<file path="src/rtl/nibble_packer.sv">
// Packs 4-bit nibbles into bytes and queues them in a DEPTH-entry FIFO.
// Define NIBBLE_PACKER_LAST_EN to honour in_last (partial bytes, last/partial flags).
module nibble_packer #(
  parameter int unsigned DEPTH = 4
) (
  input  logic                     clk,
  input  logic                     rst_n,
  input  logic                     in_valid,
  output logic                     in_ready,
  input  logic [3:0]               in_nib,
  input  logic                     in_last,
  output logic                     out_valid,
  input  logic                     out_ready,
  output logic [7:0]               out_byte,
  output logic                     out_last,
  output logic                     out_partial,
  output logic [$clog2(DEPTH):0]   count
);

  localparam int unsigned AW = $clog2(DEPTH);
  localparam int unsigned CW = AW + 1;

  typedef enum logic {EMPTY, HALF} state_t;

  state_t        state_q, state_d;
  logic [3:0]    held_q, held_d;
  logic          push, pop, in_xfer, last_c;
  logic [7:0]    push_byte;
  logic          push_last, push_partial;
  logic [CW-1:0] wr_ptr, rd_ptr;
  logic [7:0]    mem_byte [DEPTH];

`ifdef NIBBLE_PACKER_LAST_EN
  assign last_c = in_last;
`else
  logic unused_last;
  assign unused_last = in_last;
  assign last_c      = 1'b0;
`endif

  assign count     = wr_ptr - rd_ptr;
  assign in_ready  = rst_n & (count != CW'(DEPTH));
  assign out_valid = (count != '0);
  assign in_xfer   = in_valid & in_ready;
  assign pop       = out_valid & out_ready;

  // Packing FSM state and held low nibble
  always_ff @(posedge clk) begin
    if (!rst_n) begin
      state_q <= EMPTY;
      held_q  <= '0;
    end else begin
      state_q <= state_d;
      held_q  <= held_d;
    end
  end

  always_comb begin
    state_d      = state_q;
    held_d       = held_q;
    push         = 1'b0;
    push_byte    = '0;
    push_last    = 1'b0;
    push_partial = 1'b0;
    case (state_q)
      EMPTY: begin
        if (in_xfer) begin
          if (last_c) begin
            // Lone trailing nibble is zero-extended into a partial byte
            push         = 1'b1;
            push_byte    = {4'b0000, in_nib};
            push_last    = 1'b1;
            push_partial = 1'b1;
          end else begin
            held_d  = in_nib;
            state_d = HALF;
          end
        end
      end
      HALF: begin
        if (in_xfer) begin
          push      = 1'b1;
          push_byte = {in_nib, held_q};
          push_last = last_c;
          state_d   = EMPTY;
        end
      end
      default: state_d = EMPTY;
    endcase
  end

  // Pointers carry a wrap bit so full and empty are distinguishable
  always_ff @(posedge clk) begin
    if (!rst_n) begin
      wr_ptr <= '0;
      rd_ptr <= '0;
    end else begin
      if (push) wr_ptr <= wr_ptr + CW'(1);
      if (pop)  rd_ptr <= rd_ptr + CW'(1);
    end
  end

  always_ff @(posedge clk) begin
    if (push) mem_byte[wr_ptr[AW-1:0]] <= push_byte;
  end

  assign out_byte = out_valid ? mem_byte[rd_ptr[AW-1:0]] : 8'h00;

`ifdef NIBBLE_PACKER_LAST_EN
  logic mem_last    [DEPTH];
  logic mem_partial [DEPTH];

  always_ff @(posedge clk) begin
    if (push) begin
      mem_last[wr_ptr[AW-1:0]]    <= push_last;
      mem_partial[wr_ptr[AW-1:0]] <= push_partial;
    end
  end

  assign out_last    = out_valid & mem_last[rd_ptr[AW-1:0]];
  assign out_partial = out_valid & mem_partial[rd_ptr[AW-1:0]];
`else
  logic unused_flags;
  assign unused_flags = push_last | push_partial;
  assign out_last     = 1'b0;
  assign out_partial  = 1'b0;
`endif

endmodule

</file>
<file path="config.mk">
export PLATFORM = asap7
export DESIGN_NAME = nibble_packer
export DESIGN_NICKNAME = d
export VERILOG_FILES = /design/src/rtl/nibble_packer.sv
export SDC_FILE = /design/constraint.sdc
export NUM_CORES = 1
export LEC_CHECK = 0
export BUFFER_PORTS_ARGS = -buffer_cell BUFx4_ASAP7_75t_R
export CAP_MARGIN = 20
export CORE_MARGIN = 1
export CORE_UTILIZATION = 39
export CORNER = BC
export CTS_CLUSTER_DIAMETER = 25
export DETAILED_ROUTE_END_ITERATION = 7
export GPL_ROUTABILITY_DRIVEN = 1
export PLACE_DENSITY_LB_ADDON = 0.05
export SLEW_MARGIN = 20
export SYNTH_ARGS = -nofsm -noshare
export SYNTH_HDL_FRONTEND = slang
export SYNTH_SLANG_ARGS = --single-unit
</file>
<file path="constraint.sdc">
# times in ps, capacitances in fF
create_clock -name clk -period 265 [get_ports clk]
set_input_delay 13.25 -clock clk [delete_from_list [all_inputs] [get_ports clk]]
set_output_delay 13.25 -clock clk [all_outputs]
set_load 3 [all_outputs]
</file>
# ---- Word-level counts from Yosys, hierarchy flattened
# Memories as Yosys holds them, arrays and structs flattened. A register that Yosys moved wholly into a read port is not among the register bits.
# Cells that the tools add are included.
dict set report totals {
  register_bits 11
  mem_bits_rw 32
  output_inout_bits 15
  wordCells 26
  memories 1
}
# memory depth width read_ports rd_clocked_by_memory_dff wr line
set mem_list {}
lappend mem_list {mem_byte 4 8 1 1 1 31} ;# logic [7:0] mem_byte [DEPTH];
dict set report op_classes {
  n_addsub 3
  eq_ne 1
  n_mux 11
  bitwise_logic 4
  reduce_logical 2
}
# op count
set op_table {}
lappend op_table {{2-to-1 mux 8 bit} 2}
lappend op_table {{case mux 8 bit (2 select lines)} 1}
lappend op_table {{adder 3 x 1 -> 3 bit (second input constant)} 2}
lappend op_table {{2-to-1 mux 1 bit} 4}
lappend op_table {{2-to-1 mux 2 bit} 2}
lappend op_table {{case mux 1 bit (2 select lines)} 2}
lappend op_table {{AND 1 bit} 3}
lappend op_table {{inequality test 3 bit (second input constant)} 1}
lappend op_table {{nonzero test 3 bit} 1}
lappend op_table {{subtractor 3 bit} 1}
lappend op_table {{AND reduction 2 bit} 1}
lappend op_table {{NOT 1 bit} 1}

# ---- Depth between registers and ports, before layout
# Gate-level depths: netlist of the first run.
dict set report logic_depth {
  word_depth 8
  mapped_depth 11
}

# ---- Least setup slack after synthesis of the first run
# Ideal clock, no wire load.
dict set report synth_path {
  path_type {register to register}
  startpoint {reg rd_ptr[0]}
  endpoint {reg wr_ptr[2]}
  setup_time_ps 15.0
  arrival_ps 227.0
  t_required_ps 250.0
  slack_ps 23.0
  path_stages_with_launch 11
  synth_period_minus_slack_ps 242.0
  cell_sequence {DFFHQNx1 -> INVx1 -> NAND2x1 -> FAx1 -> XNOR2x1 -> XOR2x2 -> INVx6 -> AO21x1 -> BUFx6f -> XOR2x2 -> AND2x2}
}
dict set report synth_between {
  elab_chain_len 6
}
# item line
set synth_lines {}
lappend synth_lines {{start: declaration} 30} ;# logic [CW-1:0] wr_ptr, rd_ptr;
lappend synth_lines {{start signal: assignment} 99} ;# if (pop) rd_ptr <= rd_ptr + CW'(1);
lappend synth_lines {{subtractor 3 bit} 41} ;# assign count = wr_ptr - rd_ptr;
lappend synth_lines {{via count[2]} 17} ;# output logic [$clog2(DEPTH):0] count
lappend synth_lines {{inequality test 3 bit} 42} ;# assign in_ready = rst_n & (count != CW'(DEPTH));
lappend synth_lines {{AND 1 bit} 42}
lappend synth_lines {{AND 1 bit} 44} ;# assign in_xfer = in_valid & in_ready;
lappend synth_lines {{2-to-1 mux 1 bit} 81} ;# if (in_xfer) begin
lappend synth_lines {{case mux 1 bit (2 select lines)} 65} ;# case (state_q)
lappend synth_lines {{end signal: assignment} 98} ;# if (push) wr_ptr <= wr_ptr + CW'(1);
lappend synth_lines {{end: declaration} 30}
# The timed path passes the listed nets, and every way through them passes these cells.
# A chain may end at the register's enable or synchronous reset.

# ---- Worst setup path in the final report of the first run
dict set report layout_path {
  startpoint {reg rd_ptr[0]}
  endpoint {reg held_q[3]}
}
dict set report layout_between {
  elab_chain_len 5
}
# item line
set layout_lines {}
lappend layout_lines {{subtractor 3 bit} 41}
lappend layout_lines {{inequality test 3 bit} 42}
lappend layout_lines {{AND 1 bit} 42}
lappend layout_lines {{AND 1 bit} 44}
lappend layout_lines {{AND reduction 2 bit (no line)} -}
lappend layout_lines {{end signal: assignment} 54} ;# held_q <= held_d;
lappend layout_lines {{end: declaration} 26} ;# logic [3:0] held_q, held_d;
# No other way between the ends.

==> results of run 1 <==
## power breakdown
group | internal [W] | total [W] | switching (W)
clock network | 0.000127 | 0.000216 | 0.0000884
logic | 0.000415 | 0.000714 | 0.000299
registers | 0.000371 | 0.000434 | 0.0000629
## synthesized netlist by cell type
cell type	number	area, um2
AND3x1	5	0.437
XNOR2x1	1	0.175
NAND2x1	56	4.90
AO32x1	1	0.117
AND2x2	4	0.350
TIELOx1	1	0.0437
NOR2x1	2	0.175
XOR2x2	3	0.481
OA211x2	20	2.33
OAI21x1	1	0.117
BUFx6f	4	0.583
BUFx3	1	0.0875
FAx1	1	0.204
AND2x4	1	0.146
AOI21x1	1	0.117
NAND2x2	2	0.292
DFFHQNx1	45	13.1
INVx1	30	1.31
BUFx12f	4	1.05
BUFx2	8	0.583
AO21x1	9	0.787
XNOR2x2	2	0.321
OA21x2	40	4.08
INVx6	1	0.117
OR3x1	2	0.175
OR4x1	4	0.408
## stage by stage
step	setup slack, ps	utilization, %	total power, W
2_1_floorplan	23.0	-	0.000921
3_3_place_gp	13.8	43.1	0.00108
3_5_place_dp	17.1	43.1	0.00108
4_1_cts	0.000888	45.5	0.00130
5_1_grt	-1.15	46.8	0.00141
6_report	8.22	46.8	0.00136
## registers in the layout (all words and copies together), names as in the netlist, named ones only
| signal | flops |
|---|---|
| mem_byte | 32 |
| held_q | 4 |
| rd_ptr | 3 |
| wr_ptr | 3 |
| state_q | 1 |
## worst min-delay path by stage
| stage | start | end | cells after the start |
|---|---|---|---|
| global route | in_nib[1] | mem_byte[2][5] | 3 |
| floorplan | in_nib[1] | mem_byte[3][5] | 1 |
| CTS | in_nib[0] | mem_byte[1][4] | 3 |
| detailed placement | in_nib[0] | mem_byte[1][4] | 2 |
| global placement | in_nib[0] | mem_byte[1][4] | 2 |
| finish | in_nib[1] | mem_byte[0][5] | 3 |
## cell type report
cell class	count	area share [%]
clock buffers	8	3.35
inverters	31	3.82
multi-input cells	156	42.0
flip-flops and latches	45	34.7
well taps	66	5.09
tie cells	2	0.231
repair buffers	39	10.9
## worst register-to-register path, stage by stage (launching register included)
cell and delay (ps):
DFFHQNx1 45, INVx2 13, NAND2x2 9, FAx1 22, XNOR2x1 23, XOR2x2 41
INVx6 9, BUFx6f 15, AO21x1 35, NAND2x1 17, OA211x2 21
## logic make-up after synthesis
family | after synthesis | share of synthesized area [%]
xor gates and xnor gates | 6 | 3.00
adders and majority gates | 1 | 0.628
buffers and inverters | 48 | 11.5
other | 1 | 0.135
and+or+nand+nor | 76 | 21.2
DFF | 45 | 40.4
AOI/OAI and AO/OA | 72 | 23.2
## per-layer routing
layer | global-route usage, % | vias to the layer above | wire length [um]
M1 | - | 864 | -
M4 | 1.96 | 18 | 31
M3 | 10.7 | 69 | 255
M5 | 1.49 | 0 | 12
M6 | 0 | 0 | 0
M7 | 0 | - | 0
M2 | 13.5 | 1133 | 255
## repair_timing
action                     4_1_cts  5_1_grt
hold endpoints to repair        28        1
cloned                           1        0
setup buffers                    2        5
pin swaps                        2        6
setup endpoints to repair        9        9
hold buffers                     5        1
gates resized for setup          0       19
==> results.json, run 1 <==
{
  "status": "finished, final reports clean",
  "path_cells": "INVx2, NAND2x2, FAx1, XNOR2x1, XOR2x2, INVx6, BUFx6f, AO21x1, NAND2x1, OA211x2",
  "drv_slew": 0,
  "io_pins": 24,
  "synth_seq_cells": 45,
  "layout.cells.most_common": "NAND2x1",
  "yosysWarnings": 1,
  "cp-end-kind": "flop",
  "yosysSeqAreaShare_pct": 40.4,
  "fmax_mhz": 3890,
  "maxCapViolCount": 0,
  "drt_iter0_markers": 44,
  "hp-class": "in -> reg",
  "first_global_vias": 1864,
  "peakVddDrop_uv": 8950,
  "clk_pin_slew_ps": 33,
  "layout-drive-gt1-share_pct": 43.8,
  "r2r-start": "rd_ptr[0]",
  "ff2ff_path_depth": 10,
  "layout_common_cells": "NAND2x1, DFFHQNx1, OA21x2",
  "firstDrtPassIters": 2,
  "cts_max_level": 2,
  "cts_made_buffers": 5,
  "viasPerCell": 6.01,
  "clkSinkCount": 45,
  "r2r-end": "held_q[3]",
  "period_share_pct": 96.9,
  "io_buffers": 20,
  "layout.area.seq_um2": 13.1,
  "synthCells": 249,
  "slew_headroom_pct": 74.8,
  "tightest_slew_ps": 80.5,
  "crit_path_max_fanout": 9,
  "r2r_slack_ps": 8,
  "rsz0062_at_grt": "true",
  "dpl_cell_area_um2": 34.9,
  "multiInputGateArea_um2": 15.9,
  "cp-startpoint": "rd_ptr[0]",
  "nets": 290,
  "fin_worst_hold_slack_ps": 2.85,
  "syn2layout_area_growth_pct": 16.4,
  "critPathBufInv": 3,
  "crit_path_end": "held_q[3]",
  "routedWlPerCell_um": 1.60,
  "start_util_pct": 40.2,
  "period_minus_slack_ps": 257,
  "max_stage_delay_ps": 45,
  "setup_tns_ps": 0,
  "cts_max_path_buffers": 2,
  "coreArea_um2": 80.8,
  "cp.arrival_ps": 289,
  "dpl.hpwl_um": 349,
  "path_class": "reg -> reg",
  "grt_max_degree": 33,
  "stdcell_count": 347,
  "gp_congestion": 0.519,
  "fill_cells": 417,
  "track_usage_pct": 5.67,
  "vias": 2084,
  "tritoncts": "built",
  "clk_latency_ps": 41,
  "drtAntennaViolNets": 0,
  "drc": 0,
  "crit_required_ps": 297,
  "netlist_area_um2": 32.5,
  "power.leakage_nw": 25.0,
  "path_delay_family": "XOR/XNOR gates",
  "pwr_density_cell_nw_per_um2": 36100,
  "grt_pass1_wl_um": 877,
  "drt-total-wl_um": 555,
  "clockRootBuffer": "BUFx2",
  "die_y_um": 11.1,
  "overflow": 0,
  "hold_violations": 0,
  "rows": 33,
  "avgSynthCellArea_um2": 0.131,
  "dp_cells": 325,
  "antenna_cells": 0,
  "fin_area_um2": 37.8,
  "die_area_um2": 124,
  "yosysUniqueCellTypes": 26,
  "setup_viol": 0,
  "die_w_um": 11.1,
  "cp.depth": 10,
  "critical_path.startpoint_type": "flop",
  "finClkSkew_ps": 3.77,
  "slowest_stage": "DFFHQNx1"
}
Note: power is estimated with default switching activity, not from simulation.
==> run 2: changes to the inputs <==
Settings changed: CORE_UTILIZATION 39 to 30, SETUP_SLACK_MARGIN set to 30.0.
==> run 2 against run 1 <==
Clock skew shrank 0.27 ps. Cell count grew 4.9%. Die area grew 24%. Sequential power up 4%. Critical path type is now reg -> out. Register-to-register slack gained 12 ps. Combinational power grew 10%. Highest routed layer unchanged. Sequential share of layout area is 2.7 points lower. Count of clock-buffer cells in the layout unchanged. Design area up 8.5%. Power rose by 3.6%.
==> results.json, run 2 (synthesis gave the netlist of run 1 again) <==
{
  "drt_iter0_markers": 71,
  "overflow": 0,
  "cts_max_level": 2,
  "setup_ws_ps": 16.6,
  "dpl_cell_area_um2": 35.4,
  "io_buffers": 20,
  "crit_required_ps": 252,
  "power.leakage_nw": 30.0,
  "period_minus_slack_ps": 248,
  "grtUsagem4_pct": 1.79,
  "rows": 38,
  "die_area_um2": 154,
  "viasPerCell": 5.77,
  "vias": 2101,
  "layout.area.seq_um2": 13.1,
  "tightest_slew_ps": 83.5,
  "syn2layout_area_growth_pct": 26.3,
  "dpl_worst_slack_ps": 20.3,
  "first_global_vias": 2036,
  "clockRootBuffer": "BUFx2",
  "track_usage_pct": 5.78,
  "drtAntennaViolNets": 0,
  "tritoncts": "built",
  "rsz0062_at_grt": "true",
  "layout.cells.most_common": "DFFHQNx1",
  "status": "finished, final reports clean",
  "setup_viol": 0,
  "period_share_pct": 93.7,
  "top_usage_layer": "M2",
  "nets": 297,
  "critical_path.startpoint_type": "flop",
  "cp.arrival_ps": 235,
  "gp_congestion": 0.504,
  "clk_pin_slew_ps": 32,
  "cts_max_path_buffers": 2,
  "coreArea_um2": 106,
  "crit_path_max_fanout": 5,
  "die_y_um": 12.4,
  "fin_area_um2": 41.1,
  "grt_max_degree": 33,
  "clkSinkCount": 45,
  "hp-class": "in -> reg",
  "wl_m3_um": 313,
  "grt_util_m2_pct": 14.1,
  "maxCapViolCount": 0,
  "multiInputGateArea_um2": 17.6,
  "drv_slew": 0,
  "hold_violations": 0,
  "io_pins": 24,
  "routedWlPerCell_um": 1.84,
  "cts_made_buffers": 5,
  "finClkSkew_ps": 3.51,
  "path_class": "reg -> out",
  "grt_pass1_wl_um": 1070,
  "drc": 0,
  "start_util_pct": 30.6,
  "largest_reg_flops": 32,
  "clk_latency_ps": 41,
  "setup_tns_ps": 0,
  "die_w_um": 12.4,
  "wl_m4_um": 30,
  "antenna_cells": 0,
  "peakVddDrop_uv": 7820,
  "drt-total-wl_um": 671,
  "firstDrtPassIters": 3,
  "fill_cells": 539,
  "dpl.hpwl_um": 390,
  "pwr_density_cell_nw_per_um2": 34400,
  "use_m3_pct": 10.9,
  "layout-drive-gt1-share_pct": 57.6,
  "slew_headroom_pct": 73.9,
  "fmax_mhz": 4030,
  "layout_common_cells": "DFFHQNx1, OA21x2, NAND2x2",
  "wirelength_m2_um": 308,
  "cp-end-kind": "output port"
}
[run 2: changes by cell type in the layout (fill, tap and decap cells not counted), moves of 3 or more]
cell,before,now
AO21x1,9,4
BUFx6f,9,17
AO21x2,0,5
BUFx12f,0,3
NAND2x2,4,32
BUFx2,11,14
BUFx4,14,9
NAND2x1,55,27
[run 2: worst max-delay path, stage by stage, from the launching register on]
cell,delay (ps)
DFFHQNx1,46
INVx2,12
NAND2x2,7
FAx1,20
XNOR2x1,20
XOR2x2,33
NAND2x2,20
OA21x2,20
BUFx6f,13
[run 2: path summary, 6_finish.rpt]
path	start	endpoint	slack [ps]	cells after the start
min reg2reg	mem_byte[3][7]	mem_byte[3][7]	46	2
max reg2reg	rd_ptr[0]	mem_byte[0][5]	20	11
max	rd_ptr[0]	out_byte[5]	17	8
min	in_nib[0]	mem_byte[2][4]	4	3
[run 2: power breakdown]
group	switching [W]	internal (W)	leakage, nW	total [W]
registers	0.0000808	0.000372	6.60	0.000453
logic	0.000319	0.000470	22.6	0.000788
clock network	0.0000859	0.0000854	0.761	0.000171
total	0.000485	0.000927	30.0	0.00141
[run 2: timing repair]
action / in CTS / in global routing
gates resized for setup: 46 / 25
pin swaps: 6 / 8
endpoints found under the setup margin: 43 / 50
setup buffers: 9 / 1
hold buffers: 5 / 0
cloned: 5 / 0
endpoints found under the hold margin: 28 / 0
[run 2: metrics by stage]
stage               power [W]  utilization (%)  instances  hold WS [ps]
floorplan            0.000927                -        250          18.8
global placement      0.00109             33.3        336          38.9
detailed placement    0.00109             33.3        336          39.3
CTS                   0.00139             37.0        363          2.50
global route          0.00146             38.6        364          2.00
finish                0.00141             38.6        364          3.95
[run 2: cell type report]
cell class / count / area share (%)
flip-flops and latches: 45 / 32.0
clock buffers: 8 / 2.31
tie cells: 2 / 0.213
well taps: 76 / 5.40
repair buffers: 46 / 13.6
multi-input cells: 156 / 43.0
inverters: 31 / 3.55
[run 2: routing by layer]
metal / part of all wire (%) / up-vias
M1: - / 878
M2: 46 / 1147
M3: 47 / 57
M4: 4.5 / 19
M5: 2.8 / 0
M6: 0 / 0
M7: 0 / -
==> run 3: changes to the inputs <==
Settings changed: BUFFER_PORTS_ARGS -buffer_cell BUFx4_ASAP7_75t_R to unset, DONT_BUFFER_PORTS set to 1.
==> run 3 against run 2 <==
Sequential power decreased by 0.9%. Design area fell by 4.3%. Register-to-register slack better by 4 ps. Count of clock-buffer cells in the layout did not move. Clock skew hardly changed. Routed wire length rose by 0.75%. Power shrank 13%. Critical path depth stayed put. Setup slack improved by 6.8 ps. Critical endpoint is now in_ready.
==> results.json, run 3 (synthesis gave the netlist of run 1 again) <==
{
  "status": "finished, final reports clean",
  "hp-class": "in -> reg",
  "period_share_pct": 91.2,
  "r2r-end": "mem_byte[3][1]",
  "io_buffers": 0,
  "largest_reg_flops": 32,
  "start_util_pct": 30.6,
  "first_global_vias": 1861,
  "slew_headroom_pct": 74.2,
  "cp.arrival_ps": 228,
  "io_pins": 24,
  "finClkSkew_ps": 3.46,
  "die_area_um2": 154,
  "cts_made_buffers": 5,
  "tritoncts": "built",
  "tightest_slew_ps": 82.6,
  "setup_tns_ps": 0,
  "layout.cells.most_common": "DFFHQNx1",
  "r2r_slack_ps": 24,
  "pwr_density_cell_nw_per_um2": 31400,
  "overflow": 0,
  "routedWlPerCell_um": 1.89,
  "hold_end": "state_q",
  "critPathBufInv": 2,
  "wl_m4_um": 29,
  "slowest_stage": "DFFHQNx1",
  "clockRootBuffer": "BUFx2",
  "r2r-start": "rd_ptr[0]",
  "dpl.hpwl_um": 394,
  "drv_slew": 0,
  "path_delay_family": "XOR/XNOR gates",
  "fmax_mhz": 4140,
  "ff2ff_path_depth": 10,
  "firstDrtPassIters": 3,
  "coreArea_um2": 106,
  "layout_common_cells": "DFFHQNx1, OA21x2, NAND2x1",
  "grt_pass1_wl_um": 933,
  "track_usage_pct": 4.98,
  "critical_path.startpoint_type": "flop",
  "grt_max_degree": 33,
  "nets": 290,
  "viasPerCell": 5.87,
  "clk_pin_slew_ps": 30,
  "power.leakage_nw": 28.2,
  "rows": 38,
  "path_class": "reg -> out",
  "clkSinkCount": 45,
  "min_from": "in_valid",
  "clk_latency_ps": 41,
  "wirelength_m2_um": 297,
  "drt-total-wl_um": 676,
  "wl_m3_um": 333,
  "peakVddDrop_uv": 7150,
  "die_w_um": 12.4,
  "hold_violations": 0,
  "drtAntennaViolNets": 0,
  "antenna_cells": 0,
  "crit_path_max_fanout": 9,
  "setup_viol": 0,
  "rsz0062_at_grt": "true",
  "dp_cells": 317,
  "gp_congestion": 0.511,
  "hold_path_depth": 4,
  "max_stage_delay_ps": 45,
  "die_y_um": 12.4,
  "layout-drive-gt1-share_pct": 55.2,
  "period_minus_slack_ps": 242,
  "path_cells": "INVx2, NAND2x1, FAx1, XNOR2x1, XOR2x2, INVx6, AND2x4, NOR2x2",
  "cp-end-kind": "output port",
  "vias": 2094,
  "stdcell_count": 357,
  "cts_max_level": 2,
  "syn2layout_area_growth_pct": 20.9,
  "drt_iter0_markers": 31,
  "crit_required_ps": 252,
  "drc": 0,
  "maxCapViolCount": 0,
  "cts_max_path_buffers": 2
}
-- run 3: cell types whose count changed in the layout (fill, tap and decap cells not counted), moves of 2 or more --
cell	change
NAND2x2	-3
BUFx4f	+2
BUFx6f	-10
BUFx4	-9
BUFx2	+10
NAND2x1	+3
-- run 3: per-stage QoR --
| stage | utilization [%] | instance area, um2 | power [W] | hold slack, ps | setup WS (ps) |
|---|---|---|---|---|---|
| finish | 36.9 | 39.3 | 0.00124 | 1.58 | 23.4 |
| global route | 36.9 | 39.3 | 0.00128 | -0.00339 | 13.4 |
| CTS | 34.5 | 36.7 | 0.00121 | 0.187 | 20.4 |
| detailed placement | 31.5 | 33.5 | 0.000981 | 14.3 | 18.2 |
| global placement | 31.5 | 33.5 | 0.000981 | 14.0 | 17.3 |
| floorplan | - | 32.8 | 0.000927 | 18.8 | 27.8 |
-- run 3: cell type report --
cell class	instances	area, um2
tap	76	2.22
tie	2	0.0875
sequential	45	13.1
fill	548	67.1
clock buffer	8	0.948
multi-input combinational	157	17.6
inverter	31	1.46
timing repair buffer	38	3.89
-- run 3: worst max path at each step --
| stage | from | cells past startpoint | slack, ps | to |
|---|---|---|---|---|
| after global routing | rd_ptr[0] | 7 | 13 | out_byte[3] |
| after detailed placement | rd_ptr[0] | 10 | 18 | mem_byte[3][2] |
| after CTS | rd_ptr[0] | 8 | 20 | in_ready |
| after floorplan | rd_ptr[0] | 10 | 28 | wr_ptr[2] |
| final | rd_ptr[0] | 8 | 23 | in_ready |
| after global placement | rd_ptr[0] | 10 | 17 | mem_byte[3][2] |
-- run 3: what timing repair did --
item                       in CTS  in global routing
pin swaps                       5                  9
hold endpoints to repair       29                  6
resized for setup              14                 36
cloned                          1                  5
setup endpoints to repair      45                 49
hold buffers                   14                  2
setup buffers                   7                  3
-- run 3: per-layer routing --
metal | track usage (%) | vias up | share of wire, %
M2 | 11.6 | 1156 | 44
M5 | 1.28 | 0 | 2.2
M4 | 1.63 | 17 | 4.3
M1 | - | 865 | -
M7 | 0 | - | 0
M3 | 9.81 | 56 | 49
M6 | 0 | 0 | 0
-- run 3: worst register-to-register path: cells and delay by family, from the launching register on --
family,cells,stage delay (ps)
adders and majority gates,1,22
and+or+nand+nor,2,20
AOI/OAI and AO/OA,2,46
DFF,1,45
xor gates and xnor gates,2,59
buffers and inverters,3,42
-- run 3: where the power goes --
part / internal [W] / leakage, nW / switching [W]
Sequential: 0.000372 / 6.60 / 0.0000774
Clock: 0.0000855 / 0.761 / 0.0000868
Combinational: 0.000326 / 20.9 / 0.000288
